$ cat src/rtl/multicycle_divider.sv
// Iterative radix-2 restoring divider producing {remainder, quotient}, one quotient bit per cycle.
// Optional DIVIDER_EARLY_EXIT_EN skips the iteration loop when the quotient is trivially zero.
module multicycle_divider #(
    parameter int WIDTH = 32,
    parameter int CNT_W = 6
) (
    input  logic               clock,
    input  logic               reset,
    input  logic               start,
    input  logic [WIDTH-1:0]   dividend,
    input  logic [WIDTH-1:0]   divisor,
    input  logic               is_signed,
    output logic               busy,
    output logic               done,
    output logic [2*WIDTH-1:0] result,
    output logic               div_by_zero,
    output logic [1:0]         state_dbg
);

    // Handshake: start is accepted only in IDLE outside the done-pulse cycle; no queuing.
    // done pulses for one cycle once result is valid; result holds until the next acceptance.
    typedef enum logic [1:0] {IDLE, RUN, FIX, DONE} state_t;

    state_t             state_q, state_d;
    logic [WIDTH-1:0]   rem_q, quo_q, dvs_q;
    logic [CNT_W-1:0]   cnt_q;
    logic               sgn_q, neg_a_q, neg_b_q, dbz_q;

    logic               accept, skip, neg_a, neg_b;
    logic [WIDTH-1:0]   mag_a, mag_b, q_fix, r_fix;
    logic [WIDTH:0]     trial;

    assign state_dbg = state_q;

    always_comb begin
        accept = (state_q == IDLE) && start && !done;
        neg_a  = is_signed & dividend[WIDTH-1];
        neg_b  = is_signed & divisor[WIDTH-1];
        // -(2^(WIDTH-1)) wraps to itself, which is the correct unsigned magnitude
        mag_a  = neg_a ? -dividend : dividend;
        mag_b  = neg_b ? -divisor  : divisor;
`ifdef DIVIDER_EARLY_EXIT_EN
        skip   = (divisor == '0) || (mag_a < mag_b);
`else
        skip   = 1'b0;
`endif
        trial  = {rem_q, quo_q[WIDTH-1]} - {1'b0, dvs_q};
        q_fix  = dbz_q ? '1 : ((sgn_q & (neg_a_q ^ neg_b_q)) ? -quo_q : quo_q);
        r_fix  = (sgn_q & neg_a_q) ? -rem_q : rem_q;
    end

    always_comb begin
        state_d = state_q;
        case (state_q)
            IDLE: if (accept) state_d = skip ? FIX : RUN;
            RUN:  if (cnt_q == CNT_W'(1)) state_d = FIX;
            FIX:  state_d = DONE;
            DONE: state_d = IDLE;
            default: state_d = IDLE;
        endcase
    end

    always_ff @(posedge clock or posedge reset) begin
        if (reset) begin
            state_q     <= IDLE;
            busy        <= 1'b0;
            done        <= 1'b0;
            result      <= '0;
            div_by_zero <= 1'b0;
            cnt_q       <= '0;
            rem_q       <= '0;
            quo_q       <= '0;
            dvs_q       <= '0;
            sgn_q       <= 1'b0;
            neg_a_q     <= 1'b0;
            neg_b_q     <= 1'b0;
            dbz_q       <= 1'b0;
        end else begin
            state_q <= state_d;
            busy    <= (state_d != IDLE);
            done    <= (state_q == DONE);
            case (state_q)
                IDLE: begin
                    if (accept) begin
                        sgn_q   <= is_signed;
                        neg_a_q <= neg_a;
                        neg_b_q <= neg_b;
                        dbz_q   <= (divisor == '0);
                        dvs_q   <= mag_b;
                        // quo_q doubles as the dividend shift register during RUN
                        quo_q   <= skip ? '0 : mag_a;
                        rem_q   <= skip ? mag_a : '0;
                        cnt_q   <= CNT_W'(WIDTH);
                    end
                end
                RUN: begin
                    if (!trial[WIDTH]) begin
                        rem_q <= trial[WIDTH-1:0];
                        quo_q <= {quo_q[WIDTH-2:0], 1'b1};
                    end else begin
                        rem_q <= {rem_q[WIDTH-2:0], quo_q[WIDTH-1]};
                        quo_q <= {quo_q[WIDTH-2:0], 1'b0};
                    end
                    cnt_q <= cnt_q - CNT_W'(1);
                end
                FIX: begin
                    result      <= {r_fix, q_fix};
                    div_by_zero <= dbz_q;
                end
                default: ;
            endcase
        end
    end

endmodule
$ cat config.mk
export PLATFORM = ihp-sg13g2
export DESIGN_NAME = multicycle_divider
export DESIGN_NICKNAME = d
export VERILOG_FILES = /design/src/rtl/multicycle_divider.sv
export SDC_FILE = /design/constraint.sdc
export NUM_CORES = 1
export LEC_CHECK = 0
export ABC_AREA = 1
export BUFFER_PORTS_ARGS = -buffer_cell sg13g2_buf_4
export CAP_MARGIN = 5
export CORE_MARGIN = 22
export CORE_UTILIZATION = 45
export CTS_CLUSTER_DIAMETER = 120
export DETAILED_ROUTE_END_ITERATION = 7
export PLACE_DENSITY = 0.62
export SETUP_SLACK_MARGIN = 0.05
export SLEW_MARGIN = 40
export SYNTH_ARGS = -nofsm -noshare
export SYNTH_HDL_FRONTEND = slang
export SYNTH_SLANG_ARGS = --single-unit
$ cat constraint.sdc
create_clock -name clock -period 3.8 [get_ports clock]
set_input_delay 0.19 -clock clock [delete_from_list [all_inputs] [get_ports clock]]
set_output_delay 0.19 -clock clock [all_outputs]
set_load 0.01 [all_outputs]
$ cat ihp-sg13g2_excerpts/config.mk
# Excerpt of ihp-sg13g2/config.mk
# A value set with ?= is a default, which the design's own settings replace.
export DONT_USE_CELLS += \
sg13g2_lgcp_1 \
sg13g2_sighold \
sg13g2_slgcp_1 \
sg13g2_dfrbp_2
export IO_PLACER_V ?= Metal2
export IO_PLACER_H ?= Metal3
export MIN_ROUTING_LAYER    ?= Metal2
export MAX_ROUTING_LAYER    ?= Metal5
$ cat ihp-sg13g2_excerpts/tech.lef
# Excerpt of ihp-sg13g2/lef/sg13g2_tech.lef
LAYER Metal2
  TYPE ROUTING ;
  DIRECTION VERTICAL ;
  PITCH 0.48 ;
  WIDTH 0.20 ;
END Metal2
LAYER Metal3
  TYPE ROUTING ;
  DIRECTION HORIZONTAL ;
  PITCH 0.42 ;
  WIDTH 0.20 ;
END Metal3
LAYER Metal4
  TYPE ROUTING ;
  DIRECTION VERTICAL ;
  PITCH 0.48 ;
  WIDTH 0.20 ;
END Metal4
LAYER Metal5
  TYPE ROUTING ;
  DIRECTION HORIZONTAL ;
  PITCH 0.42 ;
  WIDTH 0.20 ;
END Metal5
# Excerpt of ihp-sg13g2/lef/sg13g2_stdcell.lef
SITE CoreSite
  CLASS CORE ;
  SIZE 0.48 BY 3.78 ;
END CoreSite
$ cat ihp-sg13g2_excerpts/setRC.tcl
# Excerpt of ihp-sg13g2/setRC.tcl
# kohm/um and pF/um, for estimates until the routed wires are extracted.
set_layer_rc -layer Metal2 -resistance 2.53519E-03 -capacitance 1.69121E-04
set_layer_rc -layer Metal3 -resistance 1.54329E-03 -capacitance 1.82832E-04
set_layer_rc -layer Metal4 -resistance 6.31424E-04 -capacitance 1.66454E-04
set_layer_rc -layer Metal5 -resistance 6.84051E-04 -capacitance 8.57431E-05
set_wire_rc -signal -resistance 2.07259E-03 -capacitance 1.73072E-04
set_wire_rc -clock -resistance 2.48603E-03 -capacitance 1.44812E-04
$ cat ihp-sg13g2_excerpts/cells.lib
/* Excerpt of the cell library that the flow read, with its values unchanged. It holds, for a
   selection of cell families, the type with the most instances after synthesis (run 1). Some cells
   of the worst setup path after layout (run 1) are included. Delay tables are given for some arcs
   of that path, cut to the rows and columns near its slews and loads. The other tables are samples,
   cut to their first index points. Everything else is left out. */
/* ihp-sg13g2/lib/sg13g2_stdcell_typ_1p20V_25C.lib */
library (sg13g2_stdcell_typ_1p20V_25C) {
  delay_model : table_lookup;
  capacitive_load_unit (1,pf);
  leakage_power_unit : "1pW";
  time_unit : "1ns";
  voltage_unit : "1V";
  nom_temperature : 25;
  nom_voltage : 1.2;
  operating_conditions (sg13g2_stdcell_typ_1p20V_25C) {
    process : 1;
    temperature : 25;
    voltage : 1.2;
  }
  lu_table_template (TIMING_DELAY_7x7ds1) {
    variable_1 : input_net_transition;
    variable_2 : total_output_net_capacitance;
  }
  power_lut_template (passive_POWER_7x1ds1) {
    variable_1 : input_transition_time;
  }
  cell (sg13g2_buf_4) {
    area : 14.5152;
    pin (X) {
      direction : "output";
      function : "A";
      timing () {
        related_pin : "A";
        timing_sense : positive_unate;
        timing_type : combinational;
        cell_fall (TIMING_DELAY_7x7ds1) {
          index_1 ("0.0966, 0.174, 0.3294");
          index_2 ("0.001, 0.0936");
          values ( \
            "0.0998451, 0.165055", \
            "0.124525, 0.191821", \
            "0.159644, 0.231784" \
          );
        }
      }
    }
    pin (A) {
      direction : "input";
      capacitance : 0.00370215;
    }
  }
  cell (sg13g2_dfrbpq_1) {
    area : 48.9888;
    cell_leakage_power : 510.516;
    pin (Q) {
      direction : "output";
      function : "IQ";
      timing () {
        related_pin : "CLK";
        timing_sense : non_unate;
        timing_type : rising_edge;
        cell_rise (TIMING_DELAY_7x7ds1) {
          index_1 ("0.0186, 0.0966");
          index_2 ("0.001, 0.0234, 0.039");
          values ( \
            "0.156312, 0.221556, 0.264872", \
            "0.193883, 0.259702, 0.303134" \
          );
        }
      }
    }
    pin (CLK) {
      direction : "input";
      capacitance : 0.00276968;
      internal_power () {
        rise_power (passive_POWER_7x1ds1) {
          index_1 ("0.0186, 0.0966");
          values ( \
            "0.0110468, 0.0106605" \
          );
        }
      }
    }
    pin (D) {
      direction : "input";
      capacitance : 0.00141962;
    }
    pin (RESET_B) {
      direction : "input";
      capacitance : 0.00508666;
    }
    ff (IQ,IQN) {
      clear : "RESET_B'";
      clocked_on : "CLK";
      next_state : "D";
    }
  }
  cell (sg13g2_nand2_1) {
    area : 7.2576;
    cell_leakage_power : 81.2456;
    pin (Y) {
      direction : "output";
      function : "!(A*B)";
    }
    pin (A) {
      direction : "input";
      capacitance : 0.00288593;
    }
    pin (B) {
      direction : "input";
      capacitance : 0.00297812;
    }
  }
  cell (sg13g2_nand3_1) {
    area : 9.072;
    pin (Y) {
      direction : "output";
      function : "!(A*B*C)";
      timing () {
        related_pin : "A";
        timing_sense : negative_unate;
        timing_type : combinational;
        cell_fall (TIMING_DELAY_7x7ds1) {
          index_1 ("0.0186, 0.0966");
          index_2 ("0.001, 0.0234");
          values ( \
            "0.0439296, 0.180243", \
            "0.0694206, 0.217081" \
          );
        }
      }
      timing () {
        related_pin : "B";
        timing_sense : negative_unate;
        timing_type : combinational;
        cell_fall (TIMING_DELAY_7x7ds1) {
          index_1 ("0.0186, 0.0966");
          index_2 ("0.001, 0.0234");
          values ( \
            "0.0533148, 0.188643", \
            "0.0793009, 0.223065" \
          );
        }
      }
    }
    pin (A) {
      direction : "input";
      capacitance : 0.00287977;
    }
    pin (B) {
      direction : "input";
      capacitance : 0.00300949;
    }
    pin (C) {
      direction : "input";
      capacitance : 0.00297917;
    }
  }
  cell (sg13g2_nor2_1) {
    area : 7.2576;
    cell_leakage_power : 82.9235;
    pin (Y) {
      direction : "output";
      function : "!(A+B)";
    }
    pin (A) {
      direction : "input";
      capacitance : 0.00304068;
    }
    pin (B) {
      direction : "input";
      capacitance : 0.00291906;
    }
  }
  cell (sg13g2_nor2_2) {
    area : 10.8864;
    pin (Y) {
      direction : "output";
      function : "!(A+B)";
      timing () {
        related_pin : "A";
        timing_sense : negative_unate;
        timing_type : combinational;
        cell_fall (TIMING_DELAY_7x7ds1) {
          index_1 ("0.0186, 0.0966");
          index_2 ("0.001, 0.0234, 0.039");
          values ( \
            "0.0236448, 0.0508169, 0.0683908", \
            "0.0488899, 0.091966, 0.11369" \
          );
        }
      }
    }
    pin (A) {
      direction : "input";
      capacitance : 0.00580332;
    }
    pin (B) {
      direction : "input";
      capacitance : 0.00560432;
    }
  }
  cell (sg13g2_o21ai_1) {
    area : 9.072;
    pin (Y) {
      direction : "output";
      function : "!((A1+A2)*B1)";
      timing () {
        related_pin : "A1";
        timing_sense : negative_unate;
        timing_type : combinational;
        cell_rise (TIMING_DELAY_7x7ds1) {
          index_1 ("0.0186, 0.0966");
          index_2 ("0.001, 0.0234");
          values ( \
            "0.0668415, 0.223627", \
            "0.0953483, 0.256032" \
          );
        }
      }
    }
    pin (A1) {
      direction : "input";
      capacitance : 0.00337155;
    }
    pin (A2) {
      direction : "input";
      capacitance : 0.0033406;
    }
    pin (B1) {
      direction : "input";
      capacitance : 0.00320963;
    }
  }
}
* Cells and area after synthesis (run 1), for the excerpt's cell types
Cells by type:
- nor2_1 | count 181, total area 1313.6 µm²
- nand2_1 | count 180, total area 1306.4 µm²
- dfrbpq_1 | count 175, total area 8573.0 µm²
- o21ai_1 | count 92, total area 834.6 µm²
- nand3_1 | count 59, total area 535.2 µm²
- nor2_2 | count 16, total area 174.2 µm²
- buf_4 | count 5, total area 72.6 µm²
- types not in the excerpt (25) | count 673, total area 7097.1 µm²
- total | count 1381, total area 19906.8 µm²

* Cell delays on the worst setup path of the routed design (run 1)
With extracted wires. A load is pins plus wire; the timer also models wire resistance, so a delay can differ from the table's value at that load.
Start of the path: kind flip-flop to flip-flop, clock arrival at the launching flip-flop 0.3723 ns
Arc by arc:
- dfrbpq_1 | timing arc CLK -> Q, edge in and out rise -> rise, input wire delay 0.0000 ns, slew at the input 0.0280 ns, load capacitance 0.0221 pF, arc delay 0.2221 ns, arrival at the output 0.5944 ns
- nor2_2 | timing arc A -> Y, edge in and out rise -> fall, input wire delay 0.0002 ns, slew at the input 0.0966 ns, load capacitance 0.0108 pF, arc delay 0.0676 ns, arrival at the output 0.6622 ns
- o21ai_1 | timing arc A1 -> Y, edge in and out fall -> rise, input wire delay 0.0001 ns, slew at the input 0.0414 ns, load capacitance 0.0127 pF, arc delay 0.1576 ns, arrival at the output 0.8198 ns
- nand2_2 | timing arc A -> Y, edge in and out rise -> fall, input wire delay 0.0002 ns, slew at the input 0.1562 ns, load capacitance 0.0129 pF, arc delay 0.0939 ns, arrival at the output 0.9139 ns
- nand2_2 | timing arc A -> Y, edge in and out fall -> rise, input wire delay 0.0001 ns, slew at the input 0.0697 ns, load capacitance 0.0075 pF, arc delay 0.0442 ns, arrival at the output 0.9582 ns
- nand3_1 | timing arc A -> Y, edge in and out rise -> fall, input wire delay 0.0001 ns, slew at the input 0.0344 ns, load capacitance 0.0072 pF, arc delay 0.0874 ns, arrival at the output 1.0457 ns
- nand2_1 | timing arc A -> Y, edge in and out fall -> rise, input wire delay 0.0000 ns, slew at the input 0.0889 ns, load capacitance 0.0070 pF, arc delay 0.0641 ns, arrival at the output 1.1099 ns
- nand3_1 | timing arc A -> Y, edge in and out rise -> fall, input wire delay 0.0000 ns, slew at the input 0.0500 ns, load capacitance 0.0102 pF, arc delay 0.1117 ns, arrival at the output 1.2216 ns
- nand2_2 | timing arc A -> Y, edge in and out fall -> rise, input wire delay 0.0001 ns, slew at the input 0.1097 ns, load capacitance 0.0081 pF, arc delay 0.0551 ns, arrival at the output 1.2768 ns
- nand3_1 | timing arc A -> Y, edge in and out rise -> fall, input wire delay 0.0000 ns, slew at the input 0.0427 ns, load capacitance 0.0080 pF, arc delay 0.0957 ns, arrival at the output 1.3725 ns
- nand2_1 | timing arc A -> Y, edge in and out fall -> rise, input wire delay 0.0000 ns, slew at the input 0.0941 ns, load capacitance 0.0128 pF, arc delay 0.0878 ns, arrival at the output 1.4604 ns
- nand3_1 | timing arc A -> Y, edge in and out rise -> fall, input wire delay 0.0003 ns, slew at the input 0.0728 ns, load capacitance 0.0038 pF, arc delay 0.0798 ns, arrival at the output 1.5405 ns
- [15 not listed]
- nand2_1 | timing arc A -> Y, edge in and out rise -> fall, input wire delay 0.0001 ns, slew at the input 0.0402 ns, load capacitance 0.0032 pF, arc delay 0.0464 ns, arrival at the output 2.5416 ns
- nand2_1 | timing arc A -> Y, edge in and out fall -> rise, input wire delay 0.0000 ns, slew at the input 0.0342 ns, load capacitance 0.0102 pF, arc delay 0.0551 ns, arrival at the output 2.5967 ns
- nand2_1 | timing arc A -> Y, edge in and out rise -> fall, input wire delay 0.0001 ns, slew at the input 0.0596 ns, load capacitance 0.0072 pF, arc delay 0.0707 ns, arrival at the output 2.6675 ns
- nand2_2 | timing arc A -> Y, edge in and out fall -> rise, input wire delay 0.0001 ns, slew at the input 0.0656 ns, load capacitance 0.0216 pF, arc delay 0.0678 ns, arrival at the output 2.7353 ns
- nand2_2 | timing arc A -> Y, edge in and out rise -> fall, input wire delay 0.0005 ns, slew at the input 0.0645 ns, load capacitance 0.0079 pF, arc delay 0.0570 ns, arrival at the output 2.7928 ns
- nand2_1 | timing arc A -> Y, edge in and out fall -> rise, input wire delay 0.0001 ns, slew at the input 0.0425 ns, load capacitance 0.0038 pF, arc delay 0.0382 ns, arrival at the output 2.8310 ns
- nand2_1 | timing arc A -> Y, edge in and out rise -> fall, input wire delay 0.0000 ns, slew at the input 0.0371 ns, load capacitance 0.0369 pF, arc delay 0.1888 ns, arrival at the output 3.0198 ns
- buf_4 | timing arc A -> X, edge in and out fall -> fall, input wire delay 0.0001 ns, slew at the input 0.2146 ns, load capacitance 0.0294 pF, arc delay 0.1546 ns, arrival at the output 3.1745 ns
- buf_1 | timing arc A -> X, edge in and out fall -> fall, input wire delay 0.0003 ns, slew at the input 0.0428 ns, load capacitance 0.0388 pF, arc delay 0.1525 ns, arrival at the output 3.3273 ns
- nand2_1 | timing arc A -> Y, edge in and out fall -> rise, input wire delay 0.0009 ns, slew at the input 0.1252 ns, load capacitance 0.0038 pF, arc delay 0.0595 ns, arrival at the output 3.3878 ns
- nand3_1 | timing arc B -> Y, edge in and out rise -> fall, input wire delay 0.0000 ns, slew at the input 0.0457 ns, load capacitance 0.0039 pF, arc delay 0.0800 ns, arrival at the output 3.4678 ns
- o21ai_1 | timing arc B1 -> Y, edge in and out fall -> rise, input wire delay 0.0000 ns, slew at the input 0.0698 ns, load capacitance 0.0039 pF, arc delay 0.0535 ns, arrival at the output 3.5213 ns
At the end point: arrival 3.5213 ns, required time 4.0366 ns, setup slack 0.5153 ns

==> results.toml, run 1 <==
[sta]
fin_crit_sh = 0.864
setup-violations-final = 0
period_minus_slack_ns = 3.28
rsz0062_at_grt = "false"
slew-limit-headroom = 0.882
hold_viol = 0
drv_fanout = 1
max_slew.worst_pin.slew_ns = 0.296
tns_ns = 0
clock_skew_ns = 0.00745
fmax_mhz = 304
drv_slew = 0

[placed_design]
gp_congestion = 0.529
placedCellCount = 1557
dp_hpwl_um = 32200
portBuffers = 136

[power]
p_per_area_nw_per_um2 = 191
combPwrFrac = 0.033
p_leak_nw = 1410
clockPowerShare = 0.420
swShare = 0.156
sequentialPowerShare = 0.547
p_switching_mw = 0.697
vdd_ir_drop_max_uv = 8830
p_int_mw = 3.78

[finish]
final_nets = 1680
instances_no_fill = 1625
drive_gt1_frac = 0.186
areaGrowthSynthToFinish_pct = 17.9
antennaDiodeCount = 0

[global_route]
metal4_usage = 0.00148
antenna_found_initial = 0
grt_overflow_total = 0
grt_pass1_vias = 9798
grt_max_degree = 17
grt_use_total = 0.0830
grt.metal2_usage = 0.206
grt.busiest_layer = "Metal2"
globalRoutemetal3Util = 0.133
grt_pass1_wl_um = 63600

[yosys]
yosysTopAreaCellShare = 0.431
yosys_warnings = 1
ys.flop_type = "dfrbpq_1"
synth.area.top_cells = "dfrbpq_1 43%, xnor2_1 8.6%, nor2_1 6.6%"
syn-cell-area_sq_um = 19900
synth_top_cell_by_area = "dfrbpq_1"
ys_types = 32
ys_ff_latch = 175
syn_inst = 1381
syn_nets = 1449
syn-mean-instance-area_sq_um = 14.4
yosysSeqAreaShare = 0.431

[min_path]
hold_path_class = "in -> reg"
holdPathEnd = "dvs_q[26]$_DFFE_PP0P_"
min_path_cells = 3
holdCritStartpoint = "divisor[26]"

[routing]
drt-total-wl_um = 40200
initialDrtViolationCount = 327
drcViolationCount = 0
dr_total_vias = 9420
drt-vias-per-instance = 5.80
final_antenna_net_count = 0
wl_per_cell_um = 24.7
dr.pass1.iters = 4

[setup_path]
end_kind = "flip-flop"
arrival_ns = 3.52
critical_path_class = "reg -> reg"
required_ns = 4.04
critPathMaxFanout = 8
reg2reg_depth = 38
critPathBufInv = 2
reg2reg_to = "rem_q[24]$_DFFE_PP0P_"
start_kind = "flip-flop"
crit-reg2reg-launch = "quo_q[31]$_DFFE_PP0P_"
rrSetupSlack_ns = 0.52
cpPeakStageDelay_ns = 0.22
crit_family = "simple AND/OR/NAND/NOR gates"
crit_top_cell = "nand2_1"
crit_slowest_cell = "dfrbpq_1"

[die]
initial_core_util = 0.456
chipWidth_um = 254
ios = 137
die-height_um = 254
taps = 0
num_rows = 55
coreArea_sq_um = 43700
dieArea_sq_um = 64700

[clocking]
numCtsBuffers = 49
clockBufferDepth = 3
cts_tree = "built"
insertion_delay_ns = 0.38
htree_num_levels = 5
clk_pin_slew_ns = 0.03
numClockSinks = 175
cts_resized = 0
clock-root-buffer = "buf_8"

[run_status]
outcome = "finished, violations left"
violations = "max-fanout violations"

[job]
maxCapViolations = 0
## per-layer routing
metal / share of wire / wire length [um]
Metal2: 0.55 / 21900
Metal3: 0.44 / 17600
Metal4: 0.018 / 704
Metal5: 0 / 0
## worst reg2reg max path, delay by kind of cell (launching register included)
family	cells	stage delay, ns
compound gates	2	0.21
simple gates	34	2.42
buf+inv	2	0.30
flops	1	0.22
## Yosys cell counts, types with 4 or more instances
cell and instances:
nor3_2 18, nand2b_2 10, nand2_2 21, dfrbpq_1 175, buf_8 18, a22oi_1 69
nor2b_1 17, nor2b_2 11, nand3b_1 7, buf_1 36, nor2_2 16, xnor2_1 118
nand2_1 180, nor3_1 5, buf_4 5, inv_2 29, inv_1 120, nor2_1 181
xor2_1 31, inv_4 7, nand2b_1 27, nand3_1 59, o21ai_1 92, a21oi_2 4
a21oi_1 113
## timing repair
item / CTS / global route
setup buffers: 0 / 0
hold buffers: 3 / 1
endpoints found under the hold margin: 3 / 1
## registers in the layout (all words and copies together), names as in the netlist
name         count
busy             1
cnt_q            6
dbz_q            1
div_by_zero      1
done             1
dvs_q           32
neg_a_q          1
neg_b_q          1
quo_q           32
rem_q           32
result          64
sgn_q            1
state_dbg        2
## kinds of logic after synthesis
logic type             share of synthesized area
AO/OA/AOI/OAI                              0.135
XOR/XNOR                                   0.109
buffers and inverters                     0.0881
flip-flops                                 0.431
AND/OR/NAND/NOR                            0.237
## cell usage in the layout (no fill, tap or decap), types with 7 or more instances in the layout
master and count:
a21oi_1 113, a22oi_1 69, buf_1 103, buf_16 16
buf_4 137, buf_8 33, dfrbpq_1 175, inv_1 135
inv_2 29, inv_4 7, nand2_1 180, nand2_2 21
nand2b_1 27, nand2b_2 10, nand3_1 59, nand3b_1 7
nor2_1 181, nor2_2 16, nor2b_1 17, nor2b_2 11
nor3_2 18, o21ai_1 92, xnor2_1 118, xor2_1 31
## power groups by stage
stage          Sequential (mW)  Combinational (mW)  Clock (mW)
6_report                  2.45               0.147        1.88
3_3_place_gp              2.48               0.145           0
5_1_grt                   2.45               0.161        1.98
2_1_floorplan             2.49              0.0689           0
3_5_place_dp              2.48               0.146           0
4_1_cts                   2.45               0.148        1.90
## through the flow
step	util	hold slack (ns)	cell area (sq um)	worst slack, ns	power, mW
finish	0.537	0.0311	23500	0.515	4.48
global route	0.537	0.00148	23500	0.113	4.60
CTS	0.537	0.000623	23500	0.524	4.50
detailed placement	0.499	0.292	21800	0.552	2.62
global placement	0.499	0.288	21800	0.602	2.62
floorplan	-	0.270	19900	0.429	2.56
## final cells by class
cell class / count / area, sq um
Clock buffer: 49 / 1500
Clock inverter: 15 / 81.6
Fill cell: 2524 / 20200
Inverter: 156 / 940
Multi-Input combinational cell: 986 / 9580
Sequential cell: 175 / 8570
Timing Repair Buffer: 244 / 2800
## worst max-delay path by stage
| stage | from | to | cells after the start |
|---|---|---|---|
| 3_3_place_gp | divisor[0] | dvs_q[31]$_DFFE_PP0P_ | 29 |
| 6_report | quo_q[31]$_DFFE_PP0P_ | rem_q[24]$_DFFE_PP0P_ | 38 |
| 5_1_grt | rem_q[0]$_DFFE_PP0P_ | rem_q[24]$_DFFE_PP0P_ | 38 |
| 4_1_cts | quo_q[31]$_DFFE_PP0P_ | rem_q[28]$_DFFE_PP0P_ | 38 |
| 3_5_place_dp | divisor[1] | dvs_q[31]$_DFFE_PP0P_ | 29 |
| 2_1_floorplan | reset | busy$_DFF_PP0_ | 1 |
No activity file was read; power rests on OpenSTA's default activity.
==> run 2, diff against run 1 <==
- CORE_UTILIZATION: 45 -> 50
- PLACE_DENSITY: 0.62 -> 0.68
==> run 2 against run 1 <==
Net effect: the flow still finishes with violations (max-fanout violations); clock skew is 0.0013 ns higher; worst hold slack better by 0.0065 ns; sequential power hardly changed; critical path type unchanged; final cell count is 0.12% higher; highest routed layer unchanged.
==> results.toml, run 2 (synthesis results as in run 1) <==
[global_route]
grt_pass1_vias = 9769
grt_pass1_wl_um = 62000
metal4_usage = 0.00134
grt_use_total = 0.0891
grt.metal2_usage = 0.217
globalRoutemetal3Util = 0.146
grt_max_degree = 17
antenna_found_initial = 0
grt.busiest_layer = "Metal2"
grt_overflow_total = 0

[power]
swShare = 0.153
sequentialPowerShare = 0.549
p_switching_mw = 0.684
p_leak_nw = 1130
p_int_mw = 3.78
clockPowerShare = 0.418
vdd_ir_drop_max_uv = 8660
total_power_mw = 4.47
p_per_area_nw_per_um2 = 190
combPwrFrac = 0.033

[routing]
initialDrtViolationCount = 375
drcViolationCount = 0
final_antenna_net_count = 0
dr.pass1.iters = 5
drt-total-wl_um = 39300
dr_total_vias = 9383
drt-vias-per-instance = 5.77
wl_per_cell_um = 24.2

[sta]
hold_viol = 0
fin_hold_ws_ns = 0.0376
period_minus_slack_ns = 3.22
tns_ns = 0
fmax_mhz = 310
setup-violations-final = 0
slew-limit-headroom = 0.858
drv_fanout = 1
max_slew.worst_pin.slew_ns = 0.356
clock_skew_ns = 0.00877
drv_slew = 0
fin_crit_sh = 0.848
rsz0062_at_grt = "false"

[finish]
final_nets = 1682
areaGrowthSynthToFinish_pct = 18.0
design_area_sq_um = 23500
layout_common_cells = "181 x nor2_1, 180 x nand2_1, 175 x dfrbpq_1, 136 x buf_4, 135 x inv_1"
top_register = "result"
post-route-util = 0.600
drive_gt1_frac = 0.185
nFillCells = 2137
final_common_cell = "nor2_1"
antennaDiodeCount = 0
largest_reg_flops = 64

[die]
taps = 0
dieArea_sq_um = 59300
ios = 137
coreArea_sq_um = 39200
initial_core_util = 0.508
chipWidth_um = 244
num_rows = 52
die-height_um = 244

[setup_path]
required_ns = 4.04
arrival_ns = 3.46
end_kind = "flip-flop"
crit_top_cell = "nand2_1"
crit_slowest_cell = "dfrbpq_1"
critPathMaxFanout = 8
start_kind = "flip-flop"
rrSetupSlack_ns = 0.58
cpPeakStageDelay_ns = 0.23
critical_path_class = "reg -> reg"

[clocking]
postCtsHoldBufs = 3
clock-root-buffer = "buf_8"
clk_pin_slew_ns = 0.03
cts_setup_buffers = 0
insertion_delay_ns = 0.38
numClockSinks = 175
htree_num_levels = 5
cts_tree = "built"
clockBufferDepth = 3
numCtsBuffers = 49
cts_resized = 0

[job]
maxCapViolations = 0

[placed_design]
gp_congestion = 0.525
dp_hpwl_um = 31200
portBuffers = 136
place_area_sq_um = 21800

[run_status]
outcome = "finished, violations left"
violations = "max-fanout violations"

[min_path]
hold_path_class = "in -> reg"
[run 2: final cells by class]
type / count / area, sq um / share of cell area
multi-input combinational: 986 / 9580 / 0.408
sequential: 175 / 8570 / 0.365
timing repair buffer: 246 / 2820 / 0.120
clock buffer: 49 / 1500 / 0.0640
inverter: 156 / 940 / 0.0400
clock inverter: 15 / 81.6 / 0.00347
[run 2: worst max-delay path: cells and delay by family (launching register included)]
family	cells	cell delay [ns]
buf+inv	2	0.34
compound gates	2	0.21
simple gates	34	2.30
flops	1	0.23
[run 2: through the flow]
stage / instances / setup WS, ns
after floorplan: 1381 / 0.429
after global placement: 1558 / 0.679
after detailed placement: 1558 / 0.636
after CTS: 1625 / 0.590
after global routing: 1627 / 0.234
final: 1627 / 0.576
[run 2: path summary, 6_finish.rpt]
kind,end,from,cells past startpoint
setup / recovery,rem_q[5]$_DFFE_PP0P_,quo_q[31]$_DFFE_PP0P_,38
hold / removal,quo_q[29]$_DFFE_PP0P_,dividend[29],3
setup reg to reg,rem_q[5]$_DFFE_PP0P_,quo_q[31]$_DFFE_PP0P_,38
hold reg to reg,div_by_zero$_DFFE_PP0P_,div_by_zero$_DFFE_PP0P_,2
max in group asynchronous,result[35]$_DFFE_PP0P_,reset,6
min in group asynchronous,dvs_q[22]$_DFFE_PP0P_,reset,2
[run 2: layer usage]
layer	share of wire	wire length [um]	vias to the layer above
Metal4	0.024	931	0
Metal3	0.45	17800	138
Metal5	0	0	-
Metal2	0.52	20500	4181
Metal1	-	-	5064
[run 2: power by group through the flow]
stage	logic, mW	registers, mW	clock network (mW)
floorplan	0.0689	2.49	0
global placement	0.143	2.48	0
detailed placement	0.144	2.48	0
CTS	0.146	2.45	1.89
global route	0.159	2.45	1.98
finish	0.147	2.45	1.87
==> run 3, diff against run 2 <==
- clock period: 3.8 -> 3 ns (I/O delays scaled with it)
==> run 3 against run 2 <==
Net effect: the run ends with max-fanout violations, negative setup slack unresolved; non-clock buffer count is 115 higher; wire length grew 6.6%; clock-buffer cell count unchanged; register-to-register slack worse by 0.60 ns; sequential share of layout area fell by 2.5 points; worst hold slack worse by 0.022 ns; sequential power is 27% higher; setup slack got worse by 0.60 ns; power increased by 28%; critical endpoint is now rem_q[31]$_DFFE_PP0P_.
==> results.toml, run 3 (synthesis results as in run 1) <==
[power]
total_power_mw = 5.71
p_switching_mw = 0.884
p_leak_nw = 1060
p_per_area_nw_per_um2 = 226
vdd_ir_drop_max_uv = 11200
clockPowerShare = 0.417
swShare = 0.155
p_int_mw = 4.82
combPwrFrac = 0.039
sequentialPowerShare = 0.545

[sta]
fin_crit_sh = 1.01
clock_skew_ns = 0.0147
fmax_mhz = 331
fin_hold_ws_ns = 0.0158
max_slew.worst_pin.slew_ns = 0.426
tns_ns = -0.0238
period_minus_slack_ns = 3.02
drv_slew = 0
fin_ws_ns = -0.0238
slew-limit-headroom = 0.830
setup-violations-final = 1
drv_fanout = 1
rsz0062_at_grt = "true"
hold_viol = 0

[setup_path]
start_kind = "flip-flop"
critical_path_class = "reg -> reg"
end_kind = "flip-flop"
cpPeakStageDelay_ns = 0.22
arrival_ns = 3.27
critPathMaxFanout = 4
required_ns = 3.25
crit_slowest_cell = "o21ai_1"
reg2reg_depth = 32
crit_top_cell = "nand2_2"

[clocking]
htree_num_levels = 5
clock-root-buffer = "buf_8"
numClockSinks = 175
clk_pin_slew_ns = 0.03
numCtsBuffers = 49
insertion_delay_ns = 0.38
clockBufferDepth = 3
cts_tree = "built"

[global_route]
grt_use_total = 0.0917
antenna_found_initial = 0
grt_max_degree = 17
grt_overflow_total = 0
grt_pass1_vias = 10000
grt_pass1_wl_um = 64400

[die]
ios = 137
num_rows = 52
dieArea_sq_um = 59300
die-height_um = 244
taps = 0
coreArea_sq_um = 39200
chipWidth_um = 244
initial_core_util = 0.508

[finish]
areaGrowthSynthToFinish_pct = 26.9
largest_reg_flops = 64
layout_common_cells = "177 x nor2_1, 172 x dfrbpq_1, 157 x buf_1, 137 x buf_4, 131 x inv_1"
post-route-util = 0.645
top_register = "result"
antennaDiodeCount = 0
instances_no_fill = 1742
final_common_cell = "nor2_1"
drive_gt1_frac = 0.225
design_area_sq_um = 25300
final_nets = 1797

[placed_design]
placedCellCount = 1580
dp_hpwl_um = 31700
gp_congestion = 0.525
place_area_sq_um = 22000
portBuffers = 136
place_ws_ns = -0.0710

[routing]
dr_total_vias = 10000
drt-vias-per-instance = 5.74
wl_metal2_um = 22500
initialDrtViolationCount = 425
wl_metal3_um = 18200
wl_metal4_um = 1240
drcViolationCount = 0
final_antenna_net_count = 0
wl_per_cell_um = 24.1
drt-total-wl_um = 41900
dr.pass1.iters = 5

[job]
maxCapViolations = 0

[run_status]
violations = "max-fanout violations, negative setup slack"
outcome = "finished, violations left"

[min_path]
min_path_cells = 3
hold_path_class = "in -> reg"
run 3: changes by cell type in the layout (fill, tap and decap cells not counted), sizes merged:
cell,delta
dlygate4sd3,+41
buf,+74
run 3: final cells by class:
class | instances | area (sq um)
Inverter | 156 | 962
Sequential cell | 175 | 8580
Timing Repair Buffer | 361 | 4320
Clock buffer | 49 | 1500
Fill cell | 1974 | 13900
Clock inverter | 15 | 81.6
Multi-Input combinational cell | 986 | 9820
run 3: power groups by stage:
stage	Combinational, mW	Clock (mW)	Sequential [mW]
2_1_floorplan	0.0873	0	3.14
3_3_place_gp	0.180	0	3.14
3_5_place_dp	0.183	0	3.14
4_1_cts	0.221	2.40	3.11
5_1_grt	0.240	2.51	3.11
6_report	0.222	2.38	3.11
run 3: worst max-delay path: cells and delay by family (launching register included):
| kind | cells | cell delay [ns] |
|---|---|---|
| and+or+nand+nor | 27 | 2.01 |
| AOI/OAI and AO/OA | 3 | 0.49 |
| DFF | 1 | 0.21 |
| buffers and inverters | 1 | 0.09 |
| xor gates and xnor gates | 1 | 0.08 |
run 3: layer usage:
metal,up-vias,part of all wire,track usage
Metal1,5291,-,-
Metal2,4492,0.54,0.227
Metal3,217,0.43,0.147
Metal4,0,0.030,0.00134
Metal5,-,0,0
run 3: timing repair:
action / 4_1_cts / 5_1_grt
pin swaps: 7 / 49
hold buffers: 44 / 2
endpoints found under the hold margin: 45 / 2
setup buffers: 7 / 46
resized for setup: 3 / 102
endpoints found under the setup margin: 16 / 45
run 3: final timing paths:
path	start	end	slack, ns
worst min register to register	rem_q[25]$_DFFE_PP0P_	rem_q[25]$_DFFE_PP0P_	0.29
worst max-delay path	rem_q[0]$_DFFE_PP0P_	rem_q[31]$_DFFE_PP0P_	-0.02
worst max register to register	rem_q[0]$_DFFE_PP0P_	rem_q[31]$_DFFE_PP0P_	-0.02
min in group asynchronous	reset	sgn_q$_DFFE_PP0P_	0.10
max in group asynchronous	reset	result[31]$_DFFE_PP0P_	2.12
worst min-delay path	dividend[26]	quo_q[26]$_DFFE_PP0P_	0.02
